$ cat config.mk
export PLATFORM = ihp-sg13g2
export DESIGN_NAME = vga_timing_gen
export DESIGN_NICKNAME = d
export VERILOG_FILES = /design/src/rtl/vga_timing_gen.sv
export SDC_FILE = /design/constraint.sdc
export NUM_CORES = 1
export LEC_CHECK = 0
export ABC_AREA = 1
export BUFFER_PORTS_ARGS = -buffer_cell sg13g2_buf_2
export CAP_MARGIN = 20
export CORE_AREA = 18 18 151 154
export DETAILED_ROUTE_END_ITERATION = 10
export DIE_AREA = 0 0 169 172
export PLACE_DENSITY = 0.75
export SYNTH_ARGS = -nofsm -noshare
export SYNTH_HDL_FRONTEND = slang
export SYNTH_SLANG_ARGS = --single-unit
export TNS_END_PERCENT = 100
$ cat constraint.sdc
create_clock -name pclk -period 1.34 [get_ports pclk]
set_input_delay 0.402 -clock pclk [delete_from_list [all_inputs] [get_ports pclk]]
set_output_delay 0.402 -clock pclk [all_outputs]
set_load 0.02 [all_outputs]
$ cat src/rtl/vga_timing_gen.sv
// Parametrised raster timing generator: sync, data-enable, coordinates, strobes and a
// prefetch request running PREFETCH pixels ahead. Optional colour bars: VGA_TIMING_TESTPAT_EN.
module vga_timing_gen #(
  parameter int unsigned H_ACTIVE = 640,
  parameter int unsigned H_FP     = 16,
  parameter int unsigned H_SYNC   = 96,
  parameter int unsigned H_BP     = 48,
  parameter int unsigned V_ACTIVE = 480,
  parameter int unsigned V_FP     = 10,
  parameter int unsigned V_SYNC   = 2,
  parameter int unsigned V_BP     = 33,
  parameter bit          HS_POL   = 1'b0,
  parameter bit          VS_POL   = 1'b0,
  parameter int unsigned CNT_W    = 12,
  parameter int unsigned PREFETCH = 2
) (
  input  logic             pclk,
  input  logic             reset,
  input  logic             run,
  output logic             hsync,
  output logic             vsync,
  output logic             valid,
  output logic [CNT_W-1:0] h_cnt,
  output logic [CNT_W-1:0] v_cnt,
  output logic             sof,
  output logic             eol,
  output logic             req,
  output logic [CNT_W-1:0] req_x,
  output logic [CNT_W-1:0] req_y,
`ifdef VGA_TIMING_TESTPAT_EN
  output logic             busy,
  output logic [23:0]      tp_rgb
`else
  output logic             busy
`endif
);

  localparam int unsigned H_TOTAL = H_ACTIVE + H_FP + H_SYNC + H_BP;
  localparam int unsigned V_TOTAL = V_ACTIVE + V_FP + V_SYNC + V_BP;

  localparam logic [CNT_W-1:0] HMax    = CNT_W'(H_TOTAL - 1);
  localparam logic [CNT_W-1:0] VMax    = CNT_W'(V_TOTAL - 1);
  localparam logic [CNT_W-1:0] HAct    = CNT_W'(H_ACTIVE);
  localparam logic [CNT_W-1:0] VAct    = CNT_W'(V_ACTIVE);
  localparam logic [CNT_W-1:0] HLast   = CNT_W'(H_ACTIVE - 1);
  localparam logic [CNT_W-1:0] HsStart = CNT_W'(H_ACTIVE + H_FP);
  localparam logic [CNT_W-1:0] HsEnd   = CNT_W'(H_ACTIVE + H_FP + H_SYNC);
  localparam logic [CNT_W-1:0] VsStart = CNT_W'(V_ACTIVE + V_FP);
  localparam logic [CNT_W-1:0] VsEnd   = CNT_W'(V_ACTIVE + V_FP + V_SYNC);
  localparam logic [CNT_W-1:0] XaInit  = CNT_W'(PREFETCH);

  typedef enum logic [1:0] {StIdle, StRun, StDrain} state_e;

  state_e           state_q, state_d;
  logic [CNT_W-1:0] x_q, x_d, y_q, y_d, xa_q, xa_d, ya_q, ya_d;
  logic             frame_end, active, vis, vis_a;

  logic             hsync_q, hsync_d, vsync_q, vsync_d, valid_q, valid_d;
  logic             sof_q, sof_d, eol_q, eol_d, req_q, req_d;
  logic [CNT_W-1:0] h_cnt_q, h_cnt_d, v_cnt_q, v_cnt_d, req_x_q, req_x_d, req_y_q, req_y_d;

  assign frame_end = (x_q == HMax) && (y_q == VMax);

  always_comb begin
    state_d = state_q;
    case (state_q)
      StIdle:  if (run) state_d = StRun;
      StRun:   if (!run) state_d = StDrain;
      StDrain: begin
        if (run)            state_d = StRun;
        else if (frame_end) state_d = StIdle;
      end
      default: state_d = StIdle;
    endcase
  end

  // Lookahead pair wraps exactly like the display pair, PREFETCH positions ahead.
  always_comb begin
    x_d  = x_q;
    y_d  = y_q;
    xa_d = xa_q;
    ya_d = ya_q;
    if (state_q == StIdle || state_d == StIdle) begin
      x_d  = '0;
      y_d  = '0;
      xa_d = XaInit;
      ya_d = '0;
    end else begin
      if (x_q == HMax) begin
        x_d = '0;
        y_d = (y_q == VMax) ? '0 : y_q + 1'b1;
      end else begin
        x_d = x_q + 1'b1;
      end
      if (xa_q == HMax) begin
        xa_d = '0;
        ya_d = (ya_q == VMax) ? '0 : ya_q + 1'b1;
      end else begin
        xa_d = xa_q + 1'b1;
      end
    end
  end

  always_comb begin
    active  = (state_q != StIdle);
    vis     = active && (x_q < HAct) && (y_q < VAct);
    vis_a   = active && (xa_q < HAct) && (ya_q < VAct);
    hsync_d = (active && x_q >= HsStart && x_q < HsEnd) ? HS_POL : ~HS_POL;
    vsync_d = (active && y_q >= VsStart && y_q < VsEnd) ? VS_POL : ~VS_POL;
    valid_d = vis;
    h_cnt_d = vis ? x_q : '0;
    v_cnt_d = vis ? y_q : '0;
    sof_d   = vis && (x_q == '0) && (y_q == '0);
    eol_d   = vis && (x_q == HLast);
    req_d   = vis_a;
    req_x_d = vis_a ? xa_q : '0;
    req_y_d = vis_a ? ya_q : '0;
  end

  always_ff @(posedge pclk or negedge reset) begin
    if (!reset) begin
      state_q <= StIdle;
      x_q     <= '0;
      y_q     <= '0;
      xa_q    <= XaInit;
      ya_q    <= '0;
      hsync_q <= ~HS_POL;
      vsync_q <= ~VS_POL;
      valid_q <= 1'b0;
      h_cnt_q <= '0;
      v_cnt_q <= '0;
      sof_q   <= 1'b0;
      eol_q   <= 1'b0;
      req_q   <= 1'b0;
      req_x_q <= '0;
      req_y_q <= '0;
    end else begin
      state_q <= state_d;
      x_q     <= x_d;
      y_q     <= y_d;
      xa_q    <= xa_d;
      ya_q    <= ya_d;
      hsync_q <= hsync_d;
      vsync_q <= vsync_d;
      valid_q <= valid_d;
      h_cnt_q <= h_cnt_d;
      v_cnt_q <= v_cnt_d;
      sof_q   <= sof_d;
      eol_q   <= eol_d;
      req_q   <= req_d;
      req_x_q <= req_x_d;
      req_y_q <= req_y_d;
    end
  end

  assign hsync = hsync_q;
  assign vsync = vsync_q;
  assign valid = valid_q;
  assign h_cnt = h_cnt_q;
  assign v_cnt = v_cnt_q;
  assign sof   = sof_q;
  assign eol   = eol_q;
  assign req   = req_q;
  assign req_x = req_x_q;
  assign req_y = req_y_q;
  assign busy  = (state_q != StIdle);

`ifdef VGA_TIMING_TESTPAT_EN
  localparam int unsigned BAR_W = H_ACTIVE / 8;

  logic [2:0]  bar;
  logic [23:0] rgb_d, rgb_q;

  always_comb begin
    bar = 3'd0;
    for (int i = 1; i < 8; i++) begin
      if (x_q >= CNT_W'(i * BAR_W)) bar = 3'(i);
    end
    case (bar)
      3'd0:    rgb_d = 24'hFFFFFF;
      3'd1:    rgb_d = 24'hFFFF00;
      3'd2:    rgb_d = 24'h00FFFF;
      3'd3:    rgb_d = 24'h00FF00;
      3'd4:    rgb_d = 24'hFF00FF;
      3'd5:    rgb_d = 24'hFF0000;
      3'd6:    rgb_d = 24'h0000FF;
      default: rgb_d = 24'h000000;
    endcase
    if (!vis) rgb_d = 24'h000000;
  end

  always_ff @(posedge pclk or negedge reset) begin
    if (!reset) rgb_q <= '0;
    else        rgb_q <= rgb_d;
  end

  assign tp_rgb = rgb_q;
`endif

endmodule

# Yosys cells after proc, flatten, opt, wreduce, memory -nomap -nowiden
# Cells that the tools add are included.
# W data, S select, Z words.
[totals] wordCells=75 rom_bits=0 output_inout_bits=55 mem_bits_rw=0 memories=0 regBits=104 latch_bits=0
[op_classes] n_bitwise=0 muxes=21 n_addsub=4 div=0 eq_ne=7 magnitude_cmp=8 multipliers=0 n_reduce_logical=20 n_shift=0
[ops] operator="$mux W12" n=14
[ops] operator="$eq A12 B10 Y1 const B" n=5
[ops] operator="$add A12 B1 Y12 const B" n=4
[ops] operator="$lt A12 B10 Y1 const B" n=3
[ops] operator="$lt A12 B9 Y1 const B" n=3
[ops] operator="$logic_not A12 Y1" n=2
[ops] operator="$ge A12 B10 Y1 const B" n=1
[ops] operator="$ge A12 B9 Y1 const B" n=1
[ops] operator="$logic_and A1 B1 Y1" n=12
[ops] operator="$mux W2" n=4
[ops] operator="$pmux W2 S3" n=1
[ops] operator="$reduce_bool A2 Y1" n=3
[ops] operator="$logic_not A2 Y1" n=2
[ops] operator="$eq A2 B1 Y1 const B" n=1
[ops] operator="$eq A2 B2 Y1 const B" n=1
[ops] operator="$mux W1" n=2
[ops] operator="$logic_or A1 B1 Y1" n=1

# Logic depth before layout (Yosys ltp)
# Gate-level depths: netlist (run 1).
[depth] ltp_word=8 mapped_depth=11 depth_no_buf=10

# Worst setup path before layout (run 1)
# No wires, ideal clock.
[synth_timing] kind="reg2reg" from="register xa_q[0]" to="register xa_q[11]" required_ns=1.222 arrival_ns=0.983 setup_ns=0.118 period_less_slack_ns=1.101 path_stages_with_launch=10 slack_ns=0.239 cell_sequence="dfrbpq_1 inv_4 nor2_2 nand2_2 nor3_2 nand3_1 nor3_1 nand3_1 nand2_1 nor2_1"
[synth_via] elab_chain_cells=3
[synth_rtl] element="start: declaration" line="55" source="logic [CNT_W-1:0] x_q, x_d, y_q, y_d, xa_q, xa_d, ya_q, ya_d;"
[synth_rtl] element="start signal: assignment" line="125" source="xa_q <= XaInit;"
[synth_rtl] element="$add A12 B1 Y12 / $eq A12 B10 Y1 (equally long branches)" line="99, 95"
[synth_rtl] element="$mux W12 *" line="95" source="if (xa_q == HMax) begin"
[synth_rtl] element="$mux W12 *" line="83" source="if (state_q == StIdle || state_d == StIdle) begin"
[synth_rtl] element="via xa_d[11]" line="55"
# Mark *: on every way through the listed nets, which the timed path passes. The rest lies on a longest branch.
# A chain may end at the register's enable or synchronous reset.

# Worst setup path after layout (run 1)
# Ends and elaborated chain as after synthesis.

==> metrics.txt, run 1 <==
DIE AREA 29070 um2; CP peak stage delay 0.20 ns; drt pass-1 iters 4; most common cell in the synthesized netlist nor2_1; drt total wl 12.11 mm; CTS root buffer buf_4; CTS H-tree depth 4; max-cap violation count 0; relative slew slack 89.31%; Synth Instances 442; fmax 796.3 MHz; Total GRT Usage 5.883%; drt initial violations 238; worst path arrival time 1.47 ns; critical path type flop to flop; worst slew pin tran 0.2679 ns; vias in the first global route 3159; max-fanout violation count 1; total CTS buffers 17; dominant synthesized flop cell dfrbpq_1; # Taps 0; die height 172 um; post-synthesis sequential area ratio 61.78%; Worst Hold Class input port to flop; Synth top area share 61.78%; final worst setup slack 0.08424 ns; FF+latch count, synth 94; Startpoint Class flop; port buffer count 47; total power 5792 uW; Final min period 1.256 ns; share of layout cells above drive strength 1 21.73%; LEAKAGE 0.5988 uW; crit-path cells inv_4 -> nor2_2 -> nand2_2 -> nor3_2 -> nand3_1 -> buf_4 -> nor2_2 -> inv_2 -> nor3_2 -> nor2_1 -> nor2_1; cell area power density 672.5 nW/um2; # IOs 58; CTS max path bufs 2; clock-pin slew of the registers on the worst-case setup and hold paths 0.04 ns; Compound-Gate Fraction of Synth Area 2.434%; Chip Width 169 um; Cell Area, Synth 7454 um2; biggest area consumer among synthesized cells dfrbpq_1; largest net degree at the start of global routing 17; final net count 546; n_diodes 0; Core Box Area 17530 um2; worst path buffer plus inverter count 3; final setup vio count 0; clock insertion delay at the later pin of the skew report 0.34 ns; Final Skew 0.005736 ns; CTS Hold Buffers Added 0; cell row count 35; CTS tree done; failing checks fanout limit; top cells by count, synth nor2_1, dfrbpq_1, inv_1; largest family of logic cells by synthesized area simple AND/OR/NAND/NOR gates; Setup WS pre-CTS 0.01746 ns; DR vias 3196; simple-gate share of the synthesized area 26.92%; Avg WL per Cell 22.30 um; status finished, violations left; drc violations 0; effective utilization at floorplan 42.53%; Slew Limit Fails 0; clock sink count 94; Final Util 49.14%; XOR/XNOR share of the synthesized area 0.9737%; Mapped Avg Cell Area 16.86 um2; main area contributors after synthesis dfrbpq_1, nor2_1, nor3_1; CP Capture Type flop; Worst EP required 1.56 ns; worst vdd ir 9311 uV; Post-DRT Antenna Nets 0; initial antenna violation count 0; first-pass GRT wire length 19.73 mm; Final Hold Viols 0; multiplexer area fraction after synthesis 0%; CP max-delay cell dfrbpq_2; DP Wirelength 9.369 mm; Ys Warns 1; GP Congestion 0.4749; unrepaired setup endpoints after global routing true; Avg Vias per Cell 5.886; Yosys cell types 27; GR Overflow Total 0; Final Cycle Share 93.71%; CP Max Fanout 5; area delta synth->final 15.56%; delay-heaviest family, CP simple AND/OR/NAND/NOR gates
[power breakdown]
| group | total, uW | switching [uW] | internal (uW) |
|---|---|---|---|
| Combinational | 305 | 201 | 103 |
| Clock | 1550 | 650 | 905 |
| Sequential | 3930 | 30.8 | 3900 |
[state kept, by name, indices dropped and copies added, names as in the netlist, 2 cells and up]
name / cells
x_q: 12
xa_q: 12
y_q: 12
ya_q: 12
h_cnt: 10
req_x: 10
req_y: 9
v_cnt: 9
state_q: 2
[per-layer routing]
layer	track usage, %	vias to the layer above	wire [um]
Metal5	0	-	40
Metal2	16.09	1447	6818
Metal4	0	4	377
Metal1	-	1671	-
Metal3	8.452	74	4871
[logic make-up after synthesis]
family | count (synthesis)
AO/OA/AOI/OAI | 20
AND/OR/NAND/NOR | 237
flip-flops | 94
XOR/XNOR | 5
other | 1
buffers and inverters | 85
[layout by cell type (no fill, tap or decap), drive strengths merged]
cell	Yosys	layout
a21oi	12	12
and2	2	2
and3	1	1
buf	18	108
dfrbpq	94	94
inv	67	69
nand2	35	35
nand2b	3	3
nand3	16	16
nand4	11	11
nor2	101	101
nor2b	12	12
nor3	46	46
nor4	8	8
o21ai	8	8
or2	1	1
or3	1	1
tielo	1	10
xnor2	5	5
[through the flow]
step                      hold slack [ns]  cells  TNS, ns  cell area (um2)
after floorplan                    0.2586    451        0             7519
after global placement             0.2674    514        0             8056
after detailed placement           0.2840    514        0             8056
after CTS                          0.2149    533        0             8470
after global routing               0.1995    543  -0.2646             8613
final                              0.2277    543        0             8613
[repair_timing]
item                       CTS  global route
setup endpoints to repair    2            53
gates resized for setup      2            18
pin swaps                    0             8
setup buffers                0            10
hold endpoints to repair     0             0
[path summary, 6_finish.rpt]
check	from	end	slack, ns	cells past startpoint
worst min register to register	xa_q[0]	xa_q[0]	0.27	1
worst min-delay path	run	state_q[1]	0.23	2
worst max register to register	xa_q[0]	xa_q[11]	0.08	11
min in group asynchronous	reset	xa_q[9]	0.31	1
max in group asynchronous	reset	req_x[6]	0.65	3
worst max-delay path	xa_q[0]	xa_q[11]	0.08	11
[final cells by class]
class	count	area, um2
fillers	1010	8914
flip-flops and latches	94	4610
multi-input cells	262	2322
repair buffers	91	823.7
clock buffers	17	391.9
inverters	67	381.0
tie cells	10	72.58
clock inverters	2	10.89
Power figures use the tool's default switching activity.
==> inputs of run 2 (changes only) <==
--- a/config.mk
+++ b/config.mk
@@ -11,7 +11,7 @@
 export CORE_AREA = 18 18 151 154
 export DETAILED_ROUTE_END_ITERATION = 10
 export DIE_AREA = 0 0 169 172
-export PLACE_DENSITY = 0.75
+export PLACE_DENSITY = 0.61
 export SYNTH_ARGS = -nofsm -noshare
 export SYNTH_HDL_FRONTEND = slang
 export SYNTH_SLANG_ARGS = --single-unit
==> run 2 against run 1 <==
  * The run still ends with fanout limit unresolved
  * Cell area grew 1.1%
  * Global-route usage grew 0.22 points
  * Cell count grew 1.8%
  * Die area is the same
  * Sequential share of layout area shrank 0.62 points
  * Setup slack lost 0.0032 ns
  * Sequential cell count is the same
  * First-iteration DRC count shrank 27%
  * Total power grew 0.13%
  * Largest power group unchanged
==> metrics.txt, run 2 (synthesis gave the netlist of run 1 again) <==
status finished, violations left; failing checks fanout limit; area delta synth->final 16.87%; drc violations 0 (unchanged); unrepaired setup endpoints after global routing true; # Taps 0 (unchanged); end of the critical path xa_q[11]; port buffer count 47 (unchanged); max-cap violation count 0 (unchanged); Final Hold Viols 0 (unchanged); n_diodes 0 (unchanged); Final min period 1.259 ns (+0.003212 ns); Final Skew 0.005732 ns (-0.000003690 ns); Total GRT Usage 6.100% (+0.22 points); total CTS buffers 17 (unchanged); Slew Limit Fails 0 (unchanged); CP Max Fanout 4 (-1); Avg Vias per Cell 5.664 (-3.8%); Worst EP required 1.56 ns (about the same); CTS tree done; Reg2Reg Depth 11 (unchanged); Worst Hold Class input port to flop; # IOs 58 (unchanged); worst path buffer plus inverter count 3 (unchanged); CTS root buffer buf_4; Post-DRT Antenna Nets 0 (unchanged); CP peak stage delay 0.20 ns (about the same); cell area power density 665.8 nW/um2 (-1.0%); clock insertion delay at the later pin of the skew report 0.34 ns (about the same); share of layout cells above drive strength 1 21.16% (-0.57 points); CP max-delay cell dfrbpq_2; CTS H-tree depth 4 (unchanged); fmax 794.3 MHz (-0.26%); GP Congestion 0.5105 (+7.5%); Final Cycle Share 93.95% (+0.24 points); commonest non-fill, non-tap cells in the layout nor2_1, dfrbpq_1, inv_1; register area 4609 um2 (about the same); delay-heaviest family, CP simple AND/OR/NAND/NOR gates; relative slew slack 89.32% (about the same); LEAKAGE 0.5924 uW (-1.1%); CTS max path bufs 2 (unchanged); drt initial violations 173 (-27%); Core Box Area 17530 um2 (unchanged); vias in the first global route 3336 (+5.6%); Startpoint Class flop; DP Wirelength 9.574 mm (+2.2%); GR Overflow Total 0 (unchanged); cell row count 35 (unchanged); Worst R2R Start xa_q[0]; Avg WL per Cell 22.26 um (-0.15%); R2R Setup Slk 0.08 ns (about the same); final setup vio count 0 (unchanged); worst vdd ir 5655 uV (-39%); worst slew pin tran 0.2677 ns (-0.0002127 ns); DIE AREA 29070 um2 (unchanged); Chip Width 169 um (unchanged); placed cell area 8136 um2 (+0.99%); Setup WS pre-CTS 0.02837 ns (+0.01091 ns); crit-path cells inv_4 -> nor2_2 -> nand2_2 -> nor3_2 -> nand3_1 -> buf_4 -> buf_1 -> nor3_2 -> nand3_1 -> nand2_1 -> nor2_1; commonest non-fill, non-tap cell in the layout nor2_1; final worst setup slack 0.08102 ns (-0.003212 ns); effective utilization at floorplan 42.53% (unchanged); hold_sp run; DR vias 3132 (-2.0%); Worst path depth 11 (unchanged); critical path type flop to flop; first-pass GRT wire length 20.11 mm (+1.9%); CTS Hold Buffers Added 0 (unchanged); CP Capture Type flop; worst path arrival time 1.48 ns (about the same); drt pass-1 iters 4 (unchanged); clock-pin slew of the registers on the worst-case setup and hold paths 0.04 ns (about the same); max-fanout violation count 1 (unchanged); clock sink count 94 (unchanged); final net count 556 (+1.8%); initial antenna violation count 0 (unchanged); worst setup path startpoint xa_q[0]; Multi-input gate area 2341 um2 (+0.78%); largest net degree at the start of global routing 17 (unchanged); post-route cell area 8711 um2 (+1.1%); r2r endpoint xa_q[11]; die height 172 um (unchanged); fill count 1012 (+0.20%); drt total wl 12.31 mm (+1.7%)
==> run 2: layout make-up <==
| cell class | instances | area share, % |
|---|---|---|
| clock buffer | 17 | 4.499 |
| clock inverter | 2 | 0.1250 |
| inverter | 67 | 4.353 |
| multi-input combinational | 262 | 26.87 |
| sequential | 94 | 52.91 |
| tie | 10 | 0.8332 |
| timing repair buffer | 101 | 10.41 |
==> run 2: per-layer routing <==
| metal | track usage [%] | vias to the layer above | share of wire, % | routed length [um] |
|---|---|---|---|---|
| Metal3 | 10.19 | 39 | 47 | 5772 |
| Metal4 | 0.04821 | 0 | 1.7 | 212 |
| Metal5 | 0 | - | 0 | 0 |
| Metal2 | 14.72 | 1404 | 51 | 6328 |
| Metal1 | - | 1689 | - | - |
==> run 2: how the worst min path moves through the flow <==
stage,slack [ns],endpoint,depth (start not counted)
after global routing,0.21,state_q[1],2
after floorplan,0.26,req_x[1],1
after CTS,0.21,state_q[1],2
after global placement,0.27,req_x[1],1
after detailed placement,0.28,req_x[1],1
final,0.23,state_q[1],2
==> run 2: stage by stage <==
stage / cells / utilization (%) / setup TNS (ns) / power [uW] / hold WS, ns
after global placement: 523 / 46.38 / 0 / 4269 / 0.2672
after floorplan: 451 / - / 0 / 4152 / 0.2586
final: 553 / 49.70 / 0 / 5799 / 0.2289
after global routing: 553 / 49.70 / -0.1417 / 5989 / 0.2052
after detailed placement: 524 / 46.42 / 0 / 4276 / 0.2759
after CTS: 543 / 48.74 / 0 / 5840 / 0.2101
==> run 2: power by group <==
part | internal (uW) | total, uW | switching, uW
Clock | 904 | 1560 | 653
Sequential | 3900 | 3930 | 29.2
Combinational | 110 | 312 | 202
Total | 4910 | 5800 | 885
==> run 2: repair_timing <==
item / in CTS / in global routing
setup endpoints to repair: 1 / 60
setup buffers: 0 / 10
gates resized for setup: 1 / 19
pin swaps: 0 / 12
cloned: 0 / 0
==> inputs of run 3 (changes only) <==
--- a/config.mk
+++ b/config.mk
@@ -11,7 +11,7 @@
 export CORE_AREA = 18 18 151 154
 export DETAILED_ROUTE_END_ITERATION = 10
 export DIE_AREA = 0 0 169 172
-export PLACE_DENSITY = 0.61
+export PLACE_DENSITY_LB_ADDON = 0.05
 export SYNTH_ARGS = -nofsm -noshare
 export SYNTH_HDL_FRONTEND = slang
 export SYNTH_SLANG_ARGS = --single-unit
==> run 3 against run 2 <==
  * Cell count is 1.4% higher
  * First-iteration DRC count is 50% lower
  * Sequential share of layout area shrank 0.43 points
  * Critical path depth shrank 1
  * The run still ends with fanout limit unresolved
  * Cell area grew 0.81%
  * Largest power group unchanged
==> metrics.txt, run 3 (synthesis gave the netlist of run 1 again) <==
status finished, violations left; failing checks fanout limit; cell row count 35 (unchanged); die height 172 um (unchanged); switching share of power 15.59% (+0.33 points); total power 5838 uW (+0.67%); fill count 1045 (+3.3%); port buffer count 47 (unchanged); Core Box Area 17530 um2 (unchanged); Post-DRT Antenna Nets 0 (unchanged); effective utilization at floorplan 42.53% (unchanged); n_diodes 0 (unchanged); Chip Width 169 um (unchanged); GR Overflow Total 0 (unchanged); worst slew pin tran 0.2631 ns (-0.004610 ns); Final Util 50.10% (+0.40 points); final worst setup slack 0.06353 ns (-0.01750 ns); # IOs 58 (unchanged); Flop pwr share 67.3% (-0.4 points); DR vias 3144 (+0.38%); Startpoint Class flop; max-cap violation count 0 (unchanged); cell area power density 664.8 nW/um2 (-0.14%); unrepaired setup endpoints after global routing true; drt initial violations 87 (-50%); share of layout cells above drive strength 1 20.86% (-0.30 points); drc violations 0 (unchanged); clock insertion delay at the later pin of the skew report 0.34 ns (about the same); final net count 564 (+1.4%); worst path arrival time 1.49 ns (about the same); vias in the first global route 3388 (+1.6%); commonest non-fill, non-tap cells in the layout nor2_1, dfrbpq_1, inv_1; TNS Setup 0 ns (unchanged); clock-pin slew of the registers on the worst-case setup and hold paths 0.04 ns (about the same); drt pass-1 iters 4 (unchanged); GP Congestion 0.5032 (-1.4%); placed cell area 8205 um2 (+0.85%); Final min period 1.276 ns (+0.01750 ns); max-fanout violation count 1 (unchanged); Setup WS pre-CTS -0.02443 ns (-0.05280 ns); Net Sw Power 910.1 uW (+2.8%); Multi-input gate area 2322 um2 (-0.78%); Clk pwr share 27.1% (+0.2 points); combinational share of power 5.6% (+0.2 points); LEAKAGE 0.5793 uW (-2.2%); CTS max path bufs 2 (unchanged); CTS root buffer buf_4; final setup vio count 0 (unchanged); drt total wl 12.30 mm (-0.11%); initial antenna violation count 0 (unchanged); Slew Limit Fails 0 (unchanged); Avg WL per Cell 21.92 um (-1.5%); worst vdd ir 20160 uV (+260%); Final Cycle Share 95.26% (+1.3 points); CTS tree done; Worst EP required 1.56 ns (about the same); internal power 4928 uW (+0.28%); Final Hold Viols 0 (unchanged); # Taps 0 (unchanged); Total GRT Usage 6.045% (-0.055 points); commonest non-fill, non-tap cell in the layout nor2_1; clock sink count 94 (unchanged); relative slew slack 89.51% (+0.18 points); first-pass GRT wire length 20.14 mm (+0.14%); post-route cell area 8782 um2 (+0.81%); critical path type flop to flop; largest net degree at the start of global routing 17 (unchanged); fmax 783.4 MHz (-1.4%); register area 4609 um2 (unchanged); CP Capture Type flop; Worst Hold Class input port to flop; Final Skew 0.006122 ns (+0.0003896 ns); DIE AREA 29070 um2 (unchanged); CP Max Fanout 5 (+1); total CTS buffers 17 (unchanged); CTS H-tree depth 4 (unchanged); Avg Vias per Cell 5.604 (-1.0%); area delta synth->final 17.82%; DP Wirelength 9.401 mm (-1.8%)
==> run 3: cell count changes in the layout (fill, tap and decap cells not counted), moves of 2 or more <==
cell | before | now
buf_1 | 35 | 40
buf_4 | 3 | 5
nor3_1 | 37 | 39
nor3_2 | 9 | 7
==> run 3: final timing paths <==
check	endpoint	slack [ns]	start	cells after the start
max	xa_q[11]	0.06	xa_q[0]	10
min	state_q[1]	0.21	run	2
max reg2reg	xa_q[11]	0.06	xa_q[0]	10
min reg2reg	xa_q[0]	0.27	xa_q[0]	1
max in group asynchronous	ya_q[11]	0.69	reset	2
min in group asynchronous	ya_q[0]	0.33	reset	1
==> run 3: cell type report <==
type,count,area share [%]
sequential,94,52.48
multi-input combinational,262,26.45
timing repair buffer,109,11.34
clock buffer,17,4.463
inverter,67,4.318
tie,10,0.8264
clock inverter,2,0.1240
==> run 3: what timing repair did <==
item	4_1_cts	5_1_grt
pin swaps	1	9
resized for setup	1	19
setup endpoints to repair	11	37
hold buffers	0	0
setup buffers	1	12
==> run 3: per-layer routing <==
| layer | global-route usage, % | routed length, um |
|---|---|---|
| Metal2 | 14.14 | 6380 |
| Metal3 | 10.47 | 5843 |
| Metal5 | 0 | 0 |
| Metal4 | 0 | 74 |
==> run 3: per-stage QoR <==
stage	std cells	hold slack, ns
global route	561	0.1944
finish	561	0.2093
detailed placement	529	0.2758
CTS	549	0.1940
floorplan	451	0.2586
global placement	529	0.2746
==> run 3: worst max-delay path, cell delays in order (launching register included) <==
cell,delay [ns]
dfrbpq_2,0.20
inv_4,0.03
nor2_2,0.09
nand2_2,0.08
nor3_2,0.17
nand3_1,0.21
nor2_2,0.13
inv_2,0.05
nor3_2,0.09
nor2_1,0.06
nor2_1,0.06
==> run 3: power by group through the flow <==
stage | clock network [uW] | logic, uW | registers [uW]
after floorplan | 0 | 163 | 3990
after global placement | 0 | 318 | 3970
after detailed placement | 0 | 319 | 3970
after CTS | 1640 | 323 | 3920
after global routing | 1750 | 366 | 3930
final | 1580 | 328 | 3930
